`src/rtl/mem_pkg.sv`:
```
// Shared definitions for the cache-to-RAM arbiter: widths, FSM encoding and RAM command constants.
package mem_pkg;

  localparam int ADDR_W = 10;
  localparam int LINE_W = 20;

  typedef enum logic [1:0] {
    IDLE = 2'b00,
    BUSY = 2'b01,
    DONE = 2'b10
  } arb_state_e;

  localparam logic MEM_READ  = 1'b0;
  localparam logic MEM_WRITE = 1'b1;

endpackage

```
`src/rtl/mem_arbiter_rr_pick2.sv`:
```
// Two-way round-robin selector: on a tie the port that did not win last time is chosen.
module rr_pick2 (
  input  logic req0_i,
  input  logic req1_i,
  input  logic last_grant_i,
  output logic valid_o,
  output logic winner_o
);

  always_comb begin
    valid_o  = req0_i | req1_i;
    winner_o = 1'b0;
    if (req0_i && req1_i) begin
      winner_o = ~last_grant_i;
    end else if (req1_i) begin
      winner_o = 1'b1;
    end
  end

endmodule

```
`src/rtl/mem_arbiter.sv`:
```
// Shares one RAM between the instruction cache (port 0) and data cache (port 1):
// round-robin grant, one transaction in flight, optional watchdog abort.
module mem_arbiter #(
  parameter int ADDR_W  = mem_pkg::ADDR_W,
  parameter int LINE_W  = mem_pkg::LINE_W,
  parameter int TIMEOUT = 16
) (
  input  logic              clk,
  input  logic              rst,
  input  logic              req0,
  input  logic              req1,
  input  logic              rw0,
  input  logic              rw1,
  input  logic [ADDR_W-1:0] addr0,
  input  logic [ADDR_W-1:0] addr1,
  input  logic [LINE_W-1:0] wdata0,
  input  logic [LINE_W-1:0] wdata1,
  output logic [LINE_W-1:0] rdata0,
  output logic [LINE_W-1:0] rdata1,
  output logic              ready0,
  output logic              ready1,
  output logic              err0,
  output logic              err1,
  output logic              mem_req,
  output logic              mem_rw,
  output logic [ADDR_W-1:0] mem_addr,
  output logic [LINE_W-1:0] mem_wdata,
  input  logic [LINE_W-1:0] mem_rdata,
  input  logic              mem_ready,
  output logic [1:0]        dbg_state
);
  import mem_pkg::*;

  // The counter only needs to reach TIMEOUT-1; with the watchdog off it just wraps.
  localparam int               CNT_W    = (TIMEOUT > 1) ? $clog2(TIMEOUT) : 1;
  localparam logic [CNT_W-1:0] CNT_LAST = CNT_W'((TIMEOUT > 0) ? TIMEOUT - 1 : 0);
  localparam logic             WD_EN    = (TIMEOUT != 0);

  arb_state_e        state_q;
  logic              last_q, gnt_q;
  logic [CNT_W-1:0]  cnt_q;
  logic              mem_req_q, mem_rw_q;
  logic [ADDR_W-1:0] mem_addr_q;
  logic [LINE_W-1:0] mem_wdata_q, rdata0_q, rdata1_q, cap_line;
  logic [1:0]        ready_q, err_q;
  logic              pick_valid, pick_winner;

  rr_pick2 u_pick (
    .req0_i       (req0),
    .req1_i       (req1),
    .last_grant_i (last_q),
    .valid_o      (pick_valid),
    .winner_o     (pick_winner)
  );

  assign cap_line = (mem_rw_q == MEM_WRITE) ? '0 : mem_rdata;

  always_ff @(posedge clk) begin
    if (rst) begin
      state_q     <= IDLE;
      last_q      <= 1'b1;
      gnt_q       <= 1'b0;
      cnt_q       <= '0;
      mem_req_q   <= 1'b0;
      mem_rw_q    <= 1'b0;
      mem_addr_q  <= '0;
      mem_wdata_q <= '0;
      rdata0_q    <= '0;
      rdata1_q    <= '0;
      ready_q     <= 2'b00;
      err_q       <= 2'b00;
    end else begin
      case (state_q)
        IDLE: begin
          if (pick_valid) begin
            gnt_q       <= pick_winner;
            last_q      <= pick_winner;
            cnt_q       <= '0;
            mem_req_q   <= 1'b1;
            mem_rw_q    <= pick_winner ? rw1 : rw0;
            mem_addr_q  <= pick_winner ? addr1 : addr0;
            mem_wdata_q <= pick_winner ? wdata1 : wdata0;
            state_q     <= BUSY;
          end
        end
        BUSY: begin
          cnt_q <= cnt_q + 1'b1;
          // A completion in the same cycle as the deadline still counts as success.
          if (mem_ready) begin
            if (gnt_q) rdata1_q <= cap_line;
            else       rdata0_q <= cap_line;
            mem_req_q      <= 1'b0;
            ready_q[gnt_q] <= 1'b1;
            err_q[gnt_q]   <= 1'b0;
            state_q        <= DONE;
          end else if (WD_EN && cnt_q == CNT_LAST) begin
            if (gnt_q) rdata1_q <= '0;
            else       rdata0_q <= '0;
            mem_req_q      <= 1'b0;
            ready_q[gnt_q] <= 1'b1;
            err_q[gnt_q]   <= 1'b1;
            state_q        <= DONE;
          end
        end
        DONE: begin
          ready_q <= 2'b00;
          err_q   <= 2'b00;
          state_q <= IDLE;
        end
        default: state_q <= IDLE;
      endcase
    end
  end

  assign rdata0    = rdata0_q;
  assign rdata1    = rdata1_q;
  assign ready0    = ready_q[0];
  assign ready1    = ready_q[1];
  assign err0      = err_q[0];
  assign err1      = err_q[1];
  assign mem_req   = mem_req_q;
  assign mem_rw    = mem_rw_q;
  assign mem_addr  = mem_addr_q;
  assign mem_wdata = mem_wdata_q;
  assign dbg_state = state_q;

endmodule

```
`config.mk`:
```
export PLATFORM = asap7
export DESIGN_NAME = mem_arbiter
export DESIGN_NICKNAME = d
export VERILOG_FILES = /design/src/rtl/mem_pkg.sv /design/src/rtl/mem_arbiter_rr_pick2.sv /design/src/rtl/mem_arbiter.sv
export SDC_FILE = /design/constraint.sdc
export NUM_CORES = 1
export LEC_CHECK = 0
export BUFFER_PORTS_ARGS = -buffer_cell BUFx4_ASAP7_75t_R
export CAP_MARGIN = 25
export CORE_UTILIZATION = 56
export CORNER = TC
export CTS_BUF_LIST = BUFx4_ASAP7_75t_R BUFx8_ASAP7_75t_R BUFx16f_ASAP7_75t_R
export DETAILED_ROUTE_END_ITERATION = 7
export PLACE_DENSITY_LB_ADDON = 0.1
export SLEW_MARGIN = 0
export SYNTH_ARGS = -nofsm -noshare
export SYNTH_HDL_FRONTEND = slang
export SYNTH_HIERARCHICAL = 1
export SYNTH_MINIMUM_KEEP_SIZE = 0
export SYNTH_SLANG_ARGS = --single-unit
```
`constraint.sdc`:
```
# times in ps, capacitances in fF
create_clock -name clk -period 500 [get_ports clk]
set_input_delay 150 -clock clk [delete_from_list [all_inputs] [get_ports clk]]
set_output_delay 150 -clock clk [all_outputs]
set_load 0.5 [all_outputs]
```
# Word level (Yosys, flattened, before mapping)
# Index checks and enable logic that the tools add are counted.
# Widths: inputs -> output; s select.
# word_totals
memories	0
elab_cells	72
latchBits	0
ramBits	0
mem_bits_ro	0
ff_bits	84
input_bits	87
# op_classes
n_reduce_logical	13
mux	32
eq_ne	5
mul	0
bitwise	7
div_mod_pow	0
magnitude_cmp	2
addsub	1
n_shift	0
# op_table
op	count
$mux 20	10
$mux 2	7
$pmux 2 s2	3
$mux 10	1
$reduce_and 3->1	3
$pmux 4 s2	1
$reduce_and 2->1	4
$mux 1	7
$reduce_bool 2->1	3
$add 4x1->4 const B	1
$eq 4x4->1 const B	1
$mux 4	1
$or 2x2->2	2
$ne 3x3->1 const B	1
$and 2x2->2	1
$eq 2x1->1 const B	1
$eq 2x2->1 const B	1
$logic_and 1x1->1	2
$logic_not 2->1	1
$lt 1x2->1 const B	1
$ne 2x2->1 const B	1
$not 1->1	2
$not 2->2	1
$pmux 1 s2	1
3 further kinds	3

# Depth between registers and ports, before layout
# Gate-level depths: netlist of the first run.
# depth
ltp_word	8
ltp_mapped	7
ltp_nobuf	5

# Hierarchy
# Netlist of the first run, hierarchy kept.
# modules_own_cells
mod	area_each_um2	n_inst	seq_area_each_um2	cells_each
mem_arbiter	60.478	1	24.494	498
rr_pick2	0.262	1	0.000	3

# Worst setup path before layout of the first run
# No wires, ideal clock.
# synth_path
kind	input-to-reg
from	input rst
to	register rdata0_q[1] (netlist: rdata0[1])
n_path_buf	2
path_slack_ps	172.5
arrival_ps	307.5
path_stages	6
required_ps	479.9
cell_sequence	BUFx2 INVx1 AND3x1 BUFx2 AND4x1 AO21x1
# synth_lines
element	line_no	source
from (decl)	mem_arbiter.sv:9	input logic rst,
to (signal assigned)	mem_arbiter.sv:91	else rdata0_q <= cap_line;
to (decl)	mem_arbiter.sv:44	logic [LINE_W-1:0] mem_wdata_q, rdata0_q, rdata1_q, cap_line;

# Final worst setup path of the first run
# layout_path
from	register state_q[0] (netlist: dbg_state[0])
to	output dbg_state[0]
# layout_lines
element	line_no	source
from (decl)	mem_arbiter.sv:39	arb_state_e state_q;
from (signal assigned)	mem_arbiter.sv:60	state_q <= IDLE;
from (signal assigned)	mem_arbiter.sv:83	state_q <= BUSY;
from (signal assigned)	mem_arbiter.sv:95	state_q <= DONE;
to (decl)	mem_arbiter.sv:30	output logic [1:0] dbg_state
# No word-level cell between the ends.

==> results of run 1 <==
cell type report:
type,instances,area share (%)
clock buffer,11,1.78
timing repair buffer,171,22.0
inverter,118,6.54
clock inverter,5,0.478
multi-input combinational,260,35.5
sequential,84,30.9
tap,76,2.79
state kept, by name, indices dropped and copies added, names as in the netlist:
name	flops
last_q	1
mem_rw	1
dbg_state	2
rdata0	20
rdata1	20
mem_req	1
err_q	2
gnt_q	1
mem_wdata	20
mem_addr	10
ready_q	2
cnt_q	4
cells in the mapped netlist, drive strengths merged:
cell type / instances / area (um2)
AO21: 44 / 4.39
AND4: 42 / 4.29
OR2: 4 / 0.350
BUF: 39 / 2.90
AND3: 2 / 0.175
OA21: 5 / 0.510
OR3: 9 / 0.787
OR4: 1 / 0.102
AOI211: 33 / 5.77
DFFHQN: 84 / 24.5
NAND2: 36 / 3.15
AO211: 1 / 0.233
AND2: 3 / 0.262
OA211: 34 / 3.97
INV: 118 / 5.19
NOR2: 41 / 3.59
AOI21: 5 / 0.583
power by group through the flow:
stage	combinational, uW	sequential [uW]	clock (uW)
3_5_place_dp	103	232	0
6_report	102	223	127
2_1_floorplan	61.2	231	0
3_3_place_gp	102	231	0
4_1_cts	103	223	129
5_1_grt	108	224	134
path summary, 6_finish.rpt:
check / from / endpoint / slack [ps] / cells after the start
setup reg to reg: gnt_q / rdata1[8] / 144 / 4
hold / removal: ready_q[0] / ready_q[0] / 54 / 1
hold reg to reg: ready_q[0] / ready_q[0] / 54 / 1
setup / recovery: dbg_state[0] / dbg_state[0] / 137 / 2
per-layer routing:
metal / track usage (%) / vias up / wire (um)
M7: 0 / - / 0
M5: 4.68 / 0 / 83
M6: 0 / 0 / 0
M3: 19.5 / 283 / 579
M2: 20.2 / 2319 / 437
M4: 5.87 / 95 / 159
M1: - / 1922 / -
cell families after synthesis:
kind of cell / after synthesis / share of synthesized area (%)
buffers and inverters: 157 / 13.3
AND/OR/NAND/NOR: 138 / 20.9
flip-flops: 84 / 40.3
AO/OA/AOI/OAI: 122 / 25.4
through the flow:
step           worst slack (ps)  util [%]  hold WS, ps
6_report                    137      74.6         53.5
5_1_grt                     125      74.6         56.3
4_1_cts                     135      74.6         54.1
3_5_place_dp                103      72.9         54.4
3_3_place_gp                105      72.9         53.4
2_1_floorplan               172         -         52.0
placed cells by master (no fill, tap or decap), types with 5 or more instances in the layout:
cell type / Yosys / routed
AND4x1: 42 / 42
AO21x1: 7 / 7
AO21x2: 37 / 37
AOI211x1: 33 / 33
AOI21x1: 5 / 5
BUFx3: 4 / 5
BUFx4: 0 / 173
DFFHQNx1: 84 / 84
INVx1: 116 / 116
NAND2x1: 36 / 36
NOR2x1: 41 / 41
OA211x2: 34 / 34
OA21x2: 5 / 5
OR3x1: 9 / 9
==> results.yml, run 1 <==
die:
  die_x_um: 12.4
  start_util_pct: 57.1
  die_y_um: 12.4
  io_pins: 165
  rows: 38
  core_area_um2: 106
  die_area_um2: 154
cts:
  clockBufferDepth: 2
  clock-root-buffer: "BUFx4"
  cts.reportedPaths.clkPinSlew_ps: 27
  hold_buffers: 0
  post_cts_resized: 0
  cts_tree: "built"
  cts_sinks: 84
  h-tree-depth: 3
  clock_latency_ps: 63
  cts_buffers: 9
  cts_setup_buffers: 0
setup_path:
  crit_fanout: 7
  worstPathRequired_ps: 350
  worst-path-buf-inv: 2
  cp.arrival_ps: 213
  path_cells: "INVx1 -> BUFx4"
  start_kind: "flip-flop"
  cp_top_family: "flip-flops"
  worst_setup_path_end_kind: "output port"
  cpMaxStageDelayCell: "DFFHQNx1"
  crit_path_max_incr_delay_ps: 77
  path_class: "flip-flop to output port"
place:
  port_buffers: 164
  place_hpwl_um: 936
  gp_congestion: 0.547
  post-place-cells: 709
  placed_cell_area_um2: 77.5
sta:
  fin_crit_ps: 363
  clock_skew_ps: 4.07
  rsz0062_at_grt: "false"
  fmax_ghz: 2.76
  slew_violations: 0
  slew_headroom_pct: 37.6
  tightestPinTransition_ps: 200
  setup_tns_ps: 0
  hold_violations: 0
  setup_viol: 0
  fin_crit_sh_pct: 72.6
cells_and_area:
  final_nets: 731
  multi_input_area_um2: 28.2
  diodes: 0
  area_growth_pct: 30.6
  design_area_um2: 79.3
  seq_area_um2: 24.5
  fillerInstances: 543
  fin_cells: 725
  drive_gt1_share_pct: 42.1
job:
  cap_viol_max_count: 0
routing:
  drc: 0
  wl_um: 1260
  postRouteAntennaNets: 0
  wl_per_cell_um: 1.74
  first_pass_iters: 4
  drt-initial-drc-count: 166
  viasPerCell: 6.37
  vias: 4619
yosys:
  synth_cell_types: 20
  yosys_warnings: 33
  syn_avg_cell_area_um2: 0.121
  ys_seq_area_share_pct: 40.3
  synth_area_um2: 60.7
  synth.net_count: 588
  synth-seq-cells: 84
  postSynthCellCount: 501
global_routing:
  grt_pass1_vias: 4631
  grt_overflow: 0
  grt_pass1_wl_um: 2050
  grt_max_degree: 63
  grt.total_usage_pct: 10.2
outcome:
  status: "complete, no violations"
worst_hold_path:
  worstHoldPathType: "flip-flop to flip-flop"
power_and_ir_drop:
  pwr-share-comb_pct: 22.6
  peakVddDrop_uv: 3230
  clkPwrFrac_pct: 28.1
  p_leak_uw: 0.0763
  power.density_nw_per_um2: 5710
  seqPwrFrac_pct: 49.3
  p_int_uw: 327
  power.switching_uw: 125
  switching_share_pct: 27.7
  finalPower_uw: 453
(Power assumes the default switching activity.)
==> inputs of run 2 (changes only) <==
CORE_UTILIZATION = 47   (was 56)
clock period = 310 ps   (was 500 ps; I/O delays follow)
==> run 2 against run 1 <==
  * Utilization is 10 points lower
  * Register-to-register slack worse by 110 ps
  * Clock-buffer cell count is 1 higher
==> results.yml, run 2 (synthesized netlist as in run 1, its figures left out) <==
outcome:
  status: "complete, no violations"
sta:
  rsz0062_at_grt: "false"
  clock_skew_ps: 4.05
  fmax_ghz: 3.41
  setup_tns_ps: 0
  tightestPinTransition_ps: 189
  setup_ws_ps: 16.7
  slew_headroom_pct: 41.0
  slew_violations: 0
  hold_violations: 0
  setup_viol: 0
  fin_crit_ps: 293
  fin_crit_sh_pct: 94.6
power_and_ir_drop:
  peakVddDrop_uv: 3430
  switching_share_pct: 26.9
  finalPower_uw: 756
  clkPwrFrac_pct: 29.8
  power.density_nw_per_um2: 9340
  pwr-share-comb_pct: 22.5
  seqPwrFrac_pct: 47.7
  p_leak_uw: 0.0791
  p_int_uw: 552
  power.switching_uw: 203
global_routing:
  grt_pass1_wl_um: 2100
  grt_max_degree: 79
  grt_overflow: 0
  grt.total_usage_pct: 9.06
  grt_pass1_vias: 4571
routing:
  drc: 0
  wl_per_cell_um: 1.74
  drt-initial-drc-count: 65
  postRouteAntennaNets: 0
  wl_um: 1290
  viasPerCell: 6.30
  first_pass_iters: 4
  vias: 4654
cells_and_area:
  area_growth_pct: 33.2
  final_nets: 739
  final_cell_mix: "BUFx4 (173), INVx1 (115), DFFHQNx1 (83), AND4x1 (42), NOR2x1 (41)"
  fillerInstances: 712
  final_core_util_pct: 64.5
  seq_area_um2: 24.5
  multi_input_area_um2: 28.2
  fin_cells: 739
  drive_gt1_share_pct: 43.1
  diodes: 0
  layout_commonest_cell: "BUFx4"
cts:
  cts_tree: "built"
  clockBufferDepth: 2
  cts_sinks: 84
  cts.reportedPaths.clkPinSlew_ps: 25
  hold_buffers: 0
  clock_latency_ps: 64
  h-tree-depth: 3
  clock-root-buffer: "BUFx4"
  cts_buffers: 9
  cts_setup_buffers: 0
job:
  cap_viol_max_count: 0
place:
  pre_cts_ws_ps: 24.3
  port_buffers: 164
  post-place-cells: 723
  gp_congestion: 0.544
  place_hpwl_um: 954
die:
  rows: 41
  core_area_um2: 126
  die_x_um: 13.4
  die_y_um: 13.4
  io_pins: 165
  die_area_um2: 179
  start_util_pct: 48.4
setup_path:
  worst_setup_path_end_kind: "output port"
  worstPathRequired_ps: 217
  cp.arrival_ps: 200
  crit_fanout: 7
  start_kind: "flip-flop"
  cpMaxStageDelayCell: "DFFHQNx1"
  path_cells: "INVx2 -> BUFx4"
  crit_path_max_incr_delay_ps: 76
  path_class: "flip-flop to output port"
worst_hold_path:
  worstHoldPathType: "flip-flop to flip-flop"
## run 2: cell count changes in the layout (fill, tap and decap cells not counted), sizes merged
cell | previous run | this run
BUF | 182 | 191
INV | 123 | 122
## run 2: cell type report
class                           count  share of cell area (%)
Clock buffer                       12                    2.14
Tap cell                           82                    2.95
Timing Repair Buffer              179                    23.0
Sequential cell                    84                    30.3
Clock inverter                      4                   0.360
Multi-Input combinational cell    260                    34.8
Inverter                          118                    6.43
## run 2: worst paths after layout
path,startpoint,endpoint,slack (ps),cells after the start
min reg2reg,ready_q[0],ready_q[0],54,1
max,dbg_state[1],dbg_state[1],17,2
min,ready_q[0],ready_q[0],54,1
max reg2reg,cnt_q[1],rdata0[2],38,6
## run 2: critical path, delay by kind of cell (launching register included)
family | cells | cell delay (ps)
flip-flops | 1 | 76
buffers and inverters | 2 | 60
## run 2: per-stage QoR
| stage | instance area (um2) | hold WS (ps) |
|---|---|---|
| finish | 80.9 | 54.1 |
| global placement | 78.9 | 54.1 |
| floorplan | 60.7 | 52.0 |
| detailed placement | 78.9 | 54.2 |
| global route | 80.9 | 54.8 |
| CTS | 80.9 | 54.0 |
## run 2: metal layers
metal | routed length, um | up-vias | GRT usage, %
M7 | 0 | - | 0
M6 | 0 | 0 | 0
M5 | 75 | 0 | 4.42
M4 | 168 | 89 | 5.80
M3 | 573 | 283 | 16.6
M2 | 469 | 2344 | 18.3
M1 | - | 1938 | -
## run 2: timing repair
| item | CTS | global route |
|---|---|---|
| gates cloned | 0 | 0 |
| endpoints found under the setup margin | 1 | 1 |
| resized for setup | 1 | 1 |
## run 2: power by group through the flow
stage,logic [uW],clock network [uW],registers (uW)
after floorplan,98.6,0,372
after CTS,172,228,360
after global placement,170,0,374
after global routing,180,237,362
final,170,225,360
after detailed placement,171,0,374
==> inputs of run 3 (changes only) <==
==> constraint.sdc (replaced) <==
# times in ps, capacitances in fF
create_clock -name clk -period 310 [get_ports clk]
set_input_delay 15.5 -clock clk [delete_from_list [all_inputs] [get_ports clk]]
set_output_delay 15.5 -clock clk [all_outputs]
set_load 0.5 [all_outputs]
==> run 3 against run 2 <==
  * Total power increased by 7.0%
  * Combinational power up 14%
  * Largest cell class unchanged
  * Largest power group unchanged
  * Via count grew 8.2%
  * Register-to-register slack got worse by 6 ps
  * Highest routed layer unchanged
  * Routed wire length is 5.4% higher
  * Non-clock buffer count rose by 80
  * Clock skew down 0.30 ps
  * Utilization grew 4.5 points
==> results.yml, run 3 (synthesized netlist as in run 1, its figures left out) <==
outcome:
  status: "complete, no violations"
power_and_ir_drop:
  power.density_nw_per_um2: 9330
  p_leak_uw: 0.0841
  clkPwrFrac_pct: 31.6
  switching_share_pct: 25.9
  peakVddDrop_uv: 3080
  p_int_uw: 599
  finalPower_uw: 809
  power.switching_uw: 210
  pwr-share-comb_pct: 23.9
  seqPwrFrac_pct: 44.6
setup_path:
  crit_path_max_incr_delay_ps: 69
  path_class: "flip-flop to flip-flop"
  cp_top_family: "simple AND/OR/NAND/NOR gates"
  rr_worst_depth: 5
  cpMaxStageDelayCell: "DFFHQNx1"
  crit_fanout: 32
  start_kind: "flip-flop"
  r2r-end: "rdata0[10]"
  cp.arrival_ps: 330
  worst_setup_path_end_kind: "flip-flop"
  worst-path-buf-inv: 1
  worstPathRequired_ps: 363
  regToRegSetupSlack_ps: 32
  r2r-start: "cnt_q[1]"
  path_cells: "OR4x1 -> AOI211x1 -> BUFx3 -> AND4x1 -> AO21x2"
sta:
  slew_headroom_pct: 48.0
  clock_skew_ps: 3.74
  setup_viol: 0
  fin_crit_ps: 278
  setup_tns_ps: 0
  fmax_ghz: 3.60
  slew_violations: 0
  tightestPinTransition_ps: 166
  fin_crit_sh_pct: 89.7
  hold_ws_ps: 8.07
  rsz0062_at_grt: "false"
  hold_violations: 0
global_routing:
  grt_pass1_vias: 5005
  grt_overflow: 0
  grt_pass1_wl_um: 2260
  grt.total_usage_pct: 9.62
  grt_max_degree: 78
die:
  core_area_um2: 126
  die_x_um: 13.4
  io_pins: 165
  die_y_um: 13.4
  die_area_um2: 179
  start_util_pct: 48.4
  rows: 41
routing:
  viasPerCell: 6.15
  drt-initial-drc-count: 92
  postRouteAntennaNets: 0
  drc: 0
  wl_per_cell_um: 1.66
  first_pass_iters: 2
  wl_um: 1360
  vias: 5037
job:
  cap_viol_max_count: 0
place:
  post-place-cells: 719
  place_hpwl_um: 954
  port_buffers: 164
  placed_cell_area_um2: 78.1
  gp_congestion: 0.552
cts:
  cts_tree: "built"
  cts_buffers: 9
  clock_latency_ps: 64
  cts_sinks: 84
  cts.reportedPaths.clkPinSlew_ps: 25
  post_cts_resized: 0
  clock-root-buffer: "BUFx4"
  h-tree-depth: 3
  clockBufferDepth: 2
cells_and_area:
  seq_area_um2: 24.5
  design_area_um2: 86.6
  drive_gt1_share_pct: 49.0
  fin_cells: 819
  final_cell_mix: "BUFx4 (173), INVx1 (116), DFFHQNx1 (84), BUFx2 (84), AND4x1 (42)"
  area_growth_pct: 42.6
  final_nets: 819
  diodes: 0
  layout_commonest_cell: "BUFx4"
  multi_input_area_um2: 28.2
  fillerInstances: 643
worst_hold_path:
  worstHoldPathType: "input port to flip-flop"
  hold-path-cell-count: 4
  hold_path_startpoint: "rst"
  min_to: "ready_q[1]"
## run 3: cell types whose count changed in the layout (fill, tap and decap cells not counted), sizes merged
cell and change:
BUF +82, INV -2
## run 3: routing by layer
layer / vias up / GRT usage (%) / wire [um]
M4: 86 / 6.20 / 178
M7: - / 0 / 0
M6: 0 / 0 / 0
M3: 331 / 19.2 / 641
M2: 2522 / 18.4 / 467
M5: 0 / 3.63 / 69
M1: 2098 / - / -
## run 3: worst max path at each step
stage / cells after the start / to / startpoint / slack (ps)
2_1_floorplan: 5 / rdata1[19] / cnt_q[1] / 44
3_3_place_gp: 5 / rdata1[8] / cnt_q[1] / 37
3_5_place_dp: 5 / rdata1[7] / cnt_q[1] / 35
4_1_cts: 6 / rdata0[10] / cnt_q[1] / 35
5_1_grt: 5 / rdata1[11] / cnt_q[1] / 21
6_report: 5 / rdata0[10] / cnt_q[1] / 32
## run 3: what timing repair did
item,CTS,global route
setup buffers,0,0
hold buffers,84,0
hold endpoints to repair,77,0
## run 3: metrics by stage
stage | setup WS [ps] | util [%]
finish | 32.1 | 69.0
global route | 20.7 | 69.0
CTS | 35.2 | 69.0
detailed placement | 35.0 | 62.2
global placement | 36.7 | 62.2
floorplan | 43.9 | -
## run 3: final cells by class
cell class,count,share of cell area (%)
multi-input cells,260,32.5
flip-flops and latches,84,28.3
repair buffers,259,27.7
inverters,118,5.99
well taps,82,2.76
clock buffers,14,2.58
clock inverters,2,0.185
## run 3: power groups by stage
stage | registers [uW] | logic, uW | clock network [uW]
6_report | 360 | 193 | 255
3_3_place_gp | 374 | 167 | 0
5_1_grt | 362 | 203 | 267
3_5_place_dp | 374 | 168 | 0
4_1_cts | 360 | 193 | 258
2_1_floorplan | 372 | 98.6 | 0
## run 3: worst reg2reg max path, stage delays in order (launching register included)
cell and delay, ps:
DFFHQNx1 69, OR4x1 53, AOI211x1 28, BUFx3 52
AND4x1 47, AO21x2 17
